## src/rtl/dp_latency_probe.sv

```systemverilog
// dp_latency_probe
// Measures the register latency of an external datapath chain. The probe
// holds the chain input steady long enough to flush it, records the settled
// output level as a baseline, toggles the input, and counts cycles until the
// output leaves the baseline. This repeats NUM_RUNS times with alternating
// step polarity. The probe then reports the min, max and last latency.
//
// Handshake: start is a one-cycle request that is accepted only in IDLE. A
// start seen in any other state is dropped, and no request is queued. busy is
// high from the cycle after acceptance through the DONE cycle. done is a
// one-cycle pulse in DONE, and all result outputs are valid during that pulse.
// The results then hold until the next start is accepted.
module dp_latency_probe #(
    parameter int FLUSH_CYCLES = 64,
    parameter int TIMEOUT      = 255,
    parameter int NUM_RUNS     = 4,
    localparam int CNT_W       = $clog2(TIMEOUT + 1)
) (
    input  logic             clk,
    input  logic             rst,
    input  logic             start,
    output logic             dp_in,
    input  logic             dp_out,
    output logic             busy,
    output logic             done,
    output logic             timeout,
    output logic             stable,
    output logic [CNT_W-1:0] lat_min,
    output logic [CNT_W-1:0] lat_max,
    output logic [CNT_W-1:0] lat_last,
    output logic [2:0]       dbg_state
);

    localparam int FCNT_W = (FLUSH_CYCLES > 1) ? $clog2(FLUSH_CYCLES) : 1;
    localparam int RUN_W  = $clog2(NUM_RUNS + 1);

    typedef enum logic [2:0] {
        S_IDLE    = 3'd0,
        S_FLUSH   = 3'd1,
        S_STEP    = 3'd2,
        S_MEASURE = 3'd3,
        S_DONE    = 3'd4
    } state_t;

    state_t             r_state;
    state_t             w_state_nxt;

    logic [FCNT_W-1:0]  r_fcnt;
    logic [CNT_W-1:0]   r_cnt;
    logic [RUN_W-1:0]   r_run;
    logic [CNT_W-1:0]   r_min;
    logic [CNT_W-1:0]   r_max;
    logic               r_base;
    logic               r_dp_in;
    logic               r_timeout;
    logic               r_stable;
    logic [CNT_W-1:0]   r_lat_min;
    logic [CNT_W-1:0]   r_lat_max;
    logic [CNT_W-1:0]   r_lat_last;

    logic               w_flush_last;
    logic               w_changed;
    logic               w_cnt_max;
    logic [RUN_W-1:0]   w_run_inc;
    logic               w_last_run;
    logic [CNT_W-1:0]   w_min_nxt;
    logic [CNT_W-1:0]   w_max_nxt;

    // The conditions that steer both the FSM and the datapath registers.
    // An inverting chain is handled naturally because the baseline is the
    // settled output level rather than the input level.
    always_comb begin
        w_flush_last = (r_fcnt == FCNT_W'(FLUSH_CYCLES - 1));
        w_changed    = (dp_out != r_base);
        w_cnt_max    = (r_cnt == CNT_W'(TIMEOUT));
        w_run_inc    = r_run + RUN_W'(1);
        w_last_run   = (w_run_inc == RUN_W'(NUM_RUNS));
        w_min_nxt    = (r_cnt < r_min) ? r_cnt : r_min;
        w_max_nxt    = (r_cnt > r_max) ? r_cnt : r_max;
    end

    // State register.
    always_ff @(posedge clk or posedge rst) begin
        if (rst) begin
            r_state <= S_IDLE;
        end else begin
            r_state <= w_state_nxt;
        end
    end

    // Next-state logic for the sequencer.
    always_comb begin
        w_state_nxt = r_state;
        case (r_state)
            S_IDLE: begin
                if (start) begin
                    w_state_nxt = S_FLUSH;
                end
            end
            S_FLUSH: begin
                if (w_flush_last) begin
                    w_state_nxt = S_STEP;
                end
            end
            S_STEP: begin
                w_state_nxt = S_MEASURE;
            end
            S_MEASURE: begin
                if (w_changed) begin
                    w_state_nxt = w_last_run ? S_DONE : S_FLUSH;
                end else if (w_cnt_max) begin
                    w_state_nxt = S_DONE;
                end
            end
            S_DONE: begin
                w_state_nxt = S_IDLE;
            end
            default: begin
                w_state_nxt = S_IDLE;
            end
        endcase
    end

    // Counters, baseline capture, input drive and result registers.
    // The published min/max/stable values are loaded on the edge that enters
    // DONE, so they are already valid while done is high.
    always_ff @(posedge clk or posedge rst) begin
        if (rst) begin
            r_fcnt     <= '0;
            r_cnt      <= '0;
            r_run      <= '0;
            r_min      <= '0;
            r_max      <= '0;
            r_base     <= 1'b0;
            r_dp_in    <= 1'b0;
            r_timeout  <= 1'b0;
            r_stable   <= 1'b0;
            r_lat_min  <= '0;
            r_lat_max  <= '0;
            r_lat_last <= '0;
        end else begin
            case (r_state)
                S_IDLE: begin
                    if (start) begin
                        r_timeout  <= 1'b0;
                        r_stable   <= 1'b0;
                        r_run      <= '0;
                        r_fcnt     <= '0;
                        r_min      <= '1;
                        r_max      <= '0;
                        r_lat_min  <= '0;
                        r_lat_max  <= '0;
                        r_lat_last <= '0;
                    end
                end
                S_FLUSH: begin
                    // Only the final-cycle sample becomes the baseline. Earlier
                    // toggles are the chain draining and are not an error.
                    if (w_flush_last) begin
                        r_base <= dp_out;
                        r_fcnt <= '0;
                    end else begin
                        r_fcnt <= r_fcnt + FCNT_W'(1);
                    end
                end
                S_STEP: begin
                    r_dp_in <= ~r_dp_in;
                    r_cnt   <= '0;
                end
                S_MEASURE: begin
                    if (w_changed) begin
                        r_lat_last <= r_cnt;
                        r_min      <= w_min_nxt;
                        r_max      <= w_max_nxt;
                        r_run      <= w_run_inc;
                        if (w_last_run) begin
                            r_lat_min <= w_min_nxt;
                            r_lat_max <= w_max_nxt;
                            r_stable  <= (w_min_nxt == w_max_nxt);
                        end
                    end else if (w_cnt_max) begin
                        // Abort. Publish only the runs that completed. With
                        // none completed, the internal min is still all-ones,
                        // so report zero instead.
                        r_timeout <= 1'b1;
                        r_stable  <= 1'b0;
                        if (r_run == '0) begin
                            r_lat_min <= '0;
                            r_lat_max <= '0;
                        end else begin
                            r_lat_min <= r_min;
                            r_lat_max <= r_max;
                        end
                    end else begin
                        // The w_cnt_max branch above catches TIMEOUT, so the
                        // counter saturates there and never wraps.
                        r_cnt <= r_cnt + CNT_W'(1);
                    end
                end
                default: begin
                end
            endcase
        end
    end

    assign dp_in     = r_dp_in;
    assign busy      = (r_state != S_IDLE);
    assign done      = (r_state == S_DONE);
    assign timeout   = r_timeout;
    assign stable    = r_stable;
    assign lat_min   = r_lat_min;
    assign lat_max   = r_lat_max;
    assign lat_last  = r_lat_last;
    assign dbg_state = r_state;

endmodule

```

## config.mk

```make
export PLATFORM = asap7
export DESIGN_NAME = dp_latency_probe
export DESIGN_NICKNAME = d
export VERILOG_FILES = /design/src/rtl/dp_latency_probe.sv
export SDC_FILE = /design/constraint.sdc
export NUM_CORES = 1
export LEC_CHECK = 0
export BUFFER_PORTS_ARGS = -buffer_cell BUFx2_ASAP7_75t_R
export CAP_MARGIN = 20
export CORE_ASPECT_RATIO = 2
export CORE_MARGIN = 1
export CORE_UTILIZATION = 60
export CORNER = WC
export CTS_BUF_LIST = BUFx8_ASAP7_75t_R
export CTS_CLUSTER_SIZE = 28
export DETAILED_ROUTE_END_ITERATION = 10
export PLACE_DENSITY = 0.81
export REMOVE_ABC_BUFFERS = 1
export SLEW_MARGIN = 20
export SYNTH_ARGS = -nofsm -noshare
export SYNTH_HDL_FRONTEND = slang
export SYNTH_SLANG_ARGS = --single-unit
```

## constraint.sdc

```tcl
# times in ps, capacitances in fF
create_clock -name clk -period 970 [get_ports clk]
set_input_delay 194 -clock clk [delete_from_list [all_inputs] [get_ports clk]]
set_output_delay 194 -clock clk [all_outputs]
set_load 2 [all_outputs]
```

* Word-level counts from Yosys, hierarchy flattened
Cells that the tools add are included.
Widths: inputs -> output; s select.
** Word-level totals
- Input port bits :: 4
- Latch bits :: 0
- Memory bits (read-only) :: 0
- Bits in registers :: 64
- Output and inout port bits :: 32
- Bits in writable memories :: 0
- Memories kept :: 0
- Logic and storage cells :: 92
** Operators by class
- $mul :: 0
- Add/subtract/negate cells :: 3
- Reduce and logical (&&, ||, !) cells :: 13
- Muxes and demuxes :: 43
- Order comparisons :: 2
- Bitwise logic cells :: 1
- Shifts and indexed selects :: 0
- Divide/modulo/power cells :: 0
- Equal/unequal tests :: 17
** Operators by type and width (number)
- $mux 8 :: 17
- $pmux 8 s2 :: 6
- $mux 3 :: 7
- $mux 6 :: 2
- $ne 2x2->1 const B :: 6
- $pmux 3 s4 :: 1
- $pmux 6 s2 :: 1
- $reduce_and 3->1 :: 3
- $add 8x1->8 const B :: 1
- $eq 8x8->1 :: 1
- $eq 8x8->1 const B :: 1
- $gt 8x8->1 :: 1
- $lt 8x8->1 :: 1
- $reduce_and 4->1 :: 2
- $add 6x1->6 const B :: 1
- $eq 3x2->1 const B :: 2
- $eq 3x3->1 const B :: 2
- $eq 6x6->1 const B :: 1
- $logic_not 3->1 :: 2
- $mux 1 :: 6
- $ne 3x3->1 const B :: 2
- $pmux 3 s2 :: 1
- $reduce_bool 2->1 :: 3
- $pmux 1 s2 :: 2
- other kinds (6) :: 7

* Logic depth before layout (Yosys ltp)
Gate-level depths: netlist of run 1.
- Depth after elaboration :: 6
- Gate-level depth with buffers :: 12
- Depth with buffers taken out :: 8

* Least setup slack after synthesis of run 1
Ideal clock, no wire load.
- Path kind :: register to register
- Start :: register r_cnt[1]
- End :: register r_lat_min[7] (netlist: lat_min[7])
- Arrival time :: 530.0 ps
- Period minus slack after synthesis :: 568.4 ps
- Path slack :: 401.6 ps
- Buffers on the path :: 2
- Data required time :: 931.5 ps
- Library setup time :: 38.5 ps
- Stages on the path, launching flop included :: 11
- Cells stage by stage :: DFFASRHQNx1 -> BUFx6f -> OR3x1 -> OR2x2 -> OR3x1 -> OR2x2 -> OA21x2 -> AO221x1 -> BUFx3 -> OR3x1 -> OAI21x1
** On the way
- Cells in the longest elaborated chain, start to end :: 5
- Elaborated cells on any way between the ends :: 8
- Those cells by class :: order compare (1); eq/ne (2); mux (4); reduce/logical (1)
** RTL lines
- from (decl) :: RTL line 49 : logic [CNT_W-1:0] r_cnt;
- from (signal assigned) :: RTL line 197 : r_cnt <= r_cnt + CNT_W'(1);
- $lt 8x8->1 :: RTL line 78 : w_min_nxt = (r_cnt < r_min) ? r_cnt : r_min;
- $mux 8 :: RTL line 78
- $mux 8 :: RTL line 176 : if (w_last_run) begin
- $mux 8 :: RTL line 171 : if (w_changed) begin
- $pmux 8 s2 :: RTL line 142 : case (r_state)
- to (signal assigned) :: RTL line 177 : r_lat_min <= w_min_nxt;
- to (signal assigned) :: RTL line 191 : r_lat_min <= r_min;
- to (decl) :: RTL line 57 : logic [CNT_W-1:0] r_lat_min;
Several ways; a longest one is shown, not always the timed one. The select of a mux whose other input is x is not followed.
A chain may end at the register's enable or synchronous reset.

* Worst setup path after layout of run 1
Ends and elaborated chain as after synthesis.

==> flow_summary.yaml, run 1 <==
timing:
  worst_slew_margin_rel: 0.3001
  fin_crit_ps: 736.8
  post-route-period-util: 0.7596
  finalHoldViolCount: 0
  finalClockSkew_ps: 4.900
  rsz0062_at_grt: "no"
  worst_slew_pin_slew_ps: 224.0
  setup-violations-final: 0
  fin_tns_setup_ps: 0
  drv_slew: 0
  fmax_ghz: 1.357
cts:
  cts_tree: "built"
  cts_buffers: 9
  clk_latency_ps: 76
  cts_buffer_depth: 2
  cts_htree_levels: 3
  clkTransAtPathRegs_ps: 23
  clock-sinks: 64
  hold_buffers: 0
  clockRootBuffer: "BUFx8"
  cts_setup_buffers: 0
  cts_resized: 0
die:
  fp.coreArea_um2: 102.8
  start_util: 0.6126
  rows: 53
  die-height_um: 16.49
  die_x_um: 9.243
  dieArea_um2: 152.4
  io_pins: 36
critical_path:
  worstSetupStartpointType: "flop"
  cp_data_required_time_ps: 1008
  cp.arrival_ps: 775
  path_class: "flop to flop"
  setup.worst_path.end_class: "flop"
  crit_fanout: 12
logic_synthesis:
  avgSynthCellArea_um2: 0.1408
  yosys.area.top_type_share: 0.3854
  synth_cell_types: 44
  ys_seq_elements: 64
  ys_dominant_reg_cell: "DFFASRHQNx1"
  synth.area.top_cells: "DFFASRHQNx1, INVx1, OA21x2, AO21x1, OA211x2"
  yosysTopAreaCell: "DFFASRHQNx1"
  ys_seq_area_frac: 0.3854
  syn_area_um2: 62.96
  synth_cells: 447
  synth.most_common_cell: "DFFASRHQNx1"
  synth_warnings: 1
  ys_top_cells_by_count: "DFFASRHQNx1, INVx1, AO21x1"
  ys_async_sr_fraction: 1.000
routing:
  wl_per_cell_um: 2.123
  wl_um: 1342
  via_count: 4502
  drc: 0
  dr.pass1.iters: 4
  viasPerCell: 7.123
  drtIter0Drc: 110
  ant_nets: 0
power_and_ir_drop:
  vdd_drop_max_mv: 1.444
  seq_power_share: 0.292
  p_switching_mw: 0.1723
  comb_power_share: 0.578
  clkPwrFrac: 0.130
  powerDensity_nw_per_um2: 5638
  intPower_mw: 0.2207
  swShare: 0.4377
  p_leak_nw: 675.5
job:
  maxCapViolCount: 0
global_route:
  grt_pass1_wl_um: 2111
  grt_max_degree: 35
  grt_pass1_vias: 4226
  grt-ovfl-total: 0
  grt.total_usage: 0.1109
final_layout:
  n_antenna_cell: 0
  drive_above_1_share: 0.2833
  area_growth_pct: 10.93
  utilization: 0.6795
  final_nets: 525
  fillerInstances: 585
placed_design:
  gp_congestion: 0.5673
  dp_hpwl_um: 1038
  port_buffers: 35
hold_path:
  hold_class: "flop to flop"
outcome:
  status: "finished, final reports clean"
-- cell type report --
type                            instances  area (um2)  area share
Multi-Input combinational cell        284       32.13      0.4601
Sequential cell                        64       24.26      0.3474
Tap cell                              106       3.091     0.04426
Tie cell                               64       2.799     0.04008
Timing Repair Buffer                   38       2.770     0.03967
Inverter                               60       2.697     0.03862
Clock buffer                           10       1.750     0.02505
Clock inverter                          6      0.3353    0.004802
-- through the flow --
step	power (mW)	cell area [um2]	cells	worst slack [ps]	hold slack, ps
3_3_place_gp	0.3380	67.75	616	228.9	82.93
2_1_floorplan	0.2998	61.86	472	315.7	79.06
5_1_grt	0.4073	69.84	632	215.4	87.56
4_1_cts	0.3924	69.84	632	242.2	84.47
3_5_place_dp	0.3415	67.75	616	220.0	84.45
6_report	0.3937	69.84	632	233.2	83.28
-- cell families (layout without fill, tap and decap cells) --
| kind of cell | Yosys count | after routing | synth area share |
|---|---|---|---|
| AOI/OAI and AO/OA | 157 | 157 | 0.3062 |
| xor gates and xnor gates | 18 | 18 | 0.04771 |
| buffers and inverters | 98 | 114 | 0.1035 |
| DFF | 64 | 64 | 0.3854 |
| other | 1 | 64 | 0.0006948 |
| and+or+nand+nor | 109 | 109 | 0.1566 |
-- layout by cell type (no fill, tap or decap), types with 6 or more instances in the layout --
cell,instances
XNOR2x1,8
AO32x1,17
BUFx8,10
OA21x2,24
BUFx2,38
OAI22x1,9
OR2x2,9
AND4x1,7
AOI21x1,15
OR3x1,18
AND2x2,17
AOI22x1,11
AO22x1,6
AO21x1,26
NOR2x1,13
TIEHIx1,64
INVx1,59
AND3x1,17
OAI21x1,9
OA211x2,18
XNOR2x2,9
DFFASRHQNx1,64
NAND2x1,22
-- power groups by stage --
stage                     clock network [mW]  registers (mW)  logic (mW)
after floorplan                            0           0.110       0.190
after global placement                     0           0.115       0.223
after detailed placement                   0           0.116       0.226
after CTS                             0.0510           0.115       0.227
after global routing                  0.0532           0.117       0.237
final                                 0.0512           0.115       0.228
-- worst max-delay path, stage by stage, from the launching register on --
cell and delay [ps]:
DFFASRHQNx1 139, OR3x1 69, OR2x2 46, OR3x1 54, OR2x2 51, OA21x2 63, AO221x1 114, BUFx2 82
OR3x1 59, OAI21x1 15
-- final timing paths --
| check | from | to | slack (ps) | cells past startpoint |
|---|---|---|---|---|
| hold / removal | lat_min[3] | lat_min[3] | 83 | 1 |
| hold reg to reg | lat_min[3] | lat_min[3] | 83 | 1 |
| max in group asynchronous | rst | r_max[1] | 633 | 3 |
| setup reg to reg | r_cnt[1] | lat_min[7] | 233 | 9 |
| setup / recovery | r_cnt[1] | lat_min[7] | 233 | 9 |
| min in group asynchronous | rst | r_run[1] | 155 | 2 |
-- state kept, by name, summed over array words and instances, names as in the netlist --
signal and count:
r_cnt 8, r_fcnt 6, stable 1, r_run 3, dbg_state 3, r_base 1, r_min 8, lat_min 8
timeout 1, dp_in 1, lat_last 8, lat_max 8, r_max 8
-- per-layer routing --
layer,part of all wire,vias up,routed length [um],global-route usage
M1,-,1642,-,-
M2,0.27,2504,368,0.1863
M3,0.61,299,816,0.2808
M4,0.071,57,95,0.02130
M5,0.045,0,61,0.04185
M6,0,0,0,0
M7,0,-,0,0
(Power assumes the default switching activity.)
==> run 2, diff against run 1 <==
--- a/config.mk
+++ b/config.mk
@@ -5,6 +5,7 @@
 export SDC_FILE = /design/constraint.sdc
 export NUM_CORES = 1
 export LEC_CHECK = 0
+export ABC_AREA = 1
 export BUFFER_PORTS_ARGS = -buffer_cell BUFx2_ASAP7_75t_R
 export CAP_MARGIN = 20
 export CORE_ASPECT_RATIO = 2
==> constraint.sdc (replaced) <==
# times in ps, capacitances in fF
create_clock -name clk -period 689 [get_ports clk]
set_input_delay 137.8 -clock clk [delete_from_list [all_inputs] [get_ports clk]]
set_output_delay 137.8 -clock clk [all_outputs]
set_load 2 [all_outputs]
==> run 2 against run 1 <==
Die area is 5.0% higher. Via count up 2.1%. Clock skew fell by 0.072 ps. Critical path depth is 1 higher. Sequential power rose by 28%. Non-clock buffer count is 9 higher. Combinational power is 38% higher. Critical path type unchanged. Critical endpoint is now lat_max[3].
==> flow_summary.yaml, run 2 <==
outcome:
  status: "finished, final reports clean"
logic_synthesis:
  ys_seq_elements: 64
  ys_seq_area_frac: 0.3633
  avgSynthCellArea_um2: 0.1346
  ys_top_cells_by_count: "INVx1, DFFASRHQNx1, OAI21x1"
  ys_dominant_reg_cell: "DFFASRHQNx1"
  yosys.area.top_type_share: 0.3633
  synth.most_common_cell: "INVx1"
  synth_cells: 496
  synth_cell_types: 35
  ys_async_sr_fraction: 1.000
  synth_warnings: 1
  synth.area.top_cells: "DFFASRHQNx1, OAI21x1, NOR2x1, NAND2x1, INVx1"
  yosysTopAreaCell: "DFFASRHQNx1"
  syn_area_um2: 66.78
hold_path:
  hold_class: "flop to flop"
routing:
  wl_per_cell_um: 1.943
  viasPerCell: 6.567
  drtIter0Drc: 63
  wl_m2_um: 379
  dr.pass1.iters: 4
  ant_nets: 0
  dr_wl_m4_um: 90
  drc: 0
  m3WireLength_um: 837
  highest_layer: "M5"
  wl_um: 1360
  via_count: 4597
timing:
  worst_slew_pin_slew_ps: 223.1
  finalClockSkew_ps: 4.828
  hold_ws_ps: 82.95
  fin_crit_ps: 615.0
  finalHoldViolCount: 0
  post-route-period-util: 0.8925
  drv_slew: 0
  setup-violations-final: 0
  fmax_ghz: 1.626
  fin_tns_setup_ps: 0
  fin_ws_ps: 74.04
  worst_slew_margin_rel: 0.3028
  rsz0062_at_grt: "no"
die:
  io_pins: 36
  die-height_um: 16.92
  rows: 54
  dieArea_um2: 160.0
  die_x_um: 9.459
  fp.coreArea_um2: 107.9
  start_util: 0.6191
placed_design:
  dpl_cell_area_um2: 73.44
  dp_hpwl_um: 1076
  dpl_worst_slack_ps: 82.73
  place_inst: 684
  port_buffers: 35
  gp_congestion: 0.5952
critical_path:
  cp_data_required_time_ps: 732
  path_class: "flop to flop"
  crit_fanout: 9
  cp.arrival_ps: 658
  worstSetupStartpointType: "flop"
  setup.worst_path.end_class: "flop"
final_layout:
  final_nets: 591
  area_growth_pct: 13.19
  n_antenna_cell: 0
  drive_above_1_share: 0.2348
  mostFrequentLayoutCells: "INVx1, DFFASRHQNx1, TIEHIx1"
  final_cell_area_um2: 75.58
  final_common_cell: "INVx1"
  finalNonFillerCells: 700
cts:
  cts_resized: 0
  cts_setup_buffers: 0
  clkTransAtPathRegs_ps: 24
  hold_buffers: 0
  cts_tree: "built"
  clk_latency_ps: 77
  cts_buffer_depth: 2
  clock-sinks: 64
  cts_htree_levels: 3
  clockRootBuffer: "BUFx8"
  cts_buffers: 9
global_route:
  grt_max_degree: 43
  grt_pass1_vias: 4376
  grt.total_usage: 0.1093
  grt-ovfl-total: 0
  grt_pass1_wl_um: 2158
power_and_ir_drop:
  p_leak_nw: 753.1
  powerDensity_nw_per_um2: 7085
  vdd_drop_max_mv: 1.897
job:
  maxCapViolCount: 0
-- run 2: changes by cell type in the layout (fill, tap and decap cells not counted), sizes merged, moves of 8 or more --
cell   change
INV       +24
AOI21     +11
NAND2     +26
OA211     -17
OR3       -10
OAI21     +37
NOR2      +33
OR2        -9
XOR2      +12
AO32      -14
BUF        +8
-- run 2: power breakdown --
part	switching [mW]	internal, mW	leakage [nW]
combinational	0.185	0.129	576
sequential	0.0342	0.112	138
clock	0.0362	0.0383	38.5
total	0.255	0.280	753
-- run 2: area by class of cell --
type / count / area [um2]
Clock buffer: 9 / 1.575
Clock inverter: 7 / 0.5686
Fill cell: 613 / 32.28
Inverter: 83 / 3.907
Multi-Input combinational cell: 318 / 35.81
Sequential cell: 64 / 24.26
Tap cell: 108 / 3.149
Tie cell: 64 / 2.799
Timing Repair Buffer: 47 / 3.514
-- run 2: metrics by stage --
stage	power [mW]	utilization
floorplan	0.4038	-
global placement	0.4569	0.6809
detailed placement	0.4609	0.6809
CTS	0.5352	0.7007
global route	0.5546	0.7007
finish	0.5355	0.7007
-- run 2: worst max-delay path, stage by stage, from the launching register on --
cell         delay (ps)
DFFASRHQNx1         150
BUFx2                66
NOR2x1               23
AOI21x1              19
OAI21x1              60
INVx5                42
NAND2x2              58
NAND2x2              40
AND2x4               40
OR3x1                54
AOI22x1              26
-- run 2: worst paths after layout --
check	depth (start not counted)	end	from	slack, ps
setup / recovery	10	lat_max[3]	r_cnt[5]	74
hold / removal	1	lat_min[0]	lat_min[0]	83
setup reg to reg	10	lat_max[3]	r_cnt[5]	74
hold reg to reg	1	lat_min[0]	lat_min[0]	83
max in group asynchronous	3	lat_min[3]	rst	442
min in group asynchronous	2	lat_min[5]	rst	106
-- run 2: logic make-up after synthesis --
group,count (synthesis),synth area share
compound gates,152,0.2725
xor+xnor,25,0.06114
buf+inv,113,0.09978
flops,64,0.3633
other cells,1,0.0006550
simple gates,141,0.2026
-- run 2: metal layers --
metal	GRT usage	vias up
M5	0.03762	0
M1	-	1718
M7	0	-
M3	0.2696	271
M4	0.02202	58
M2	0.1928	2550
M6	0	0
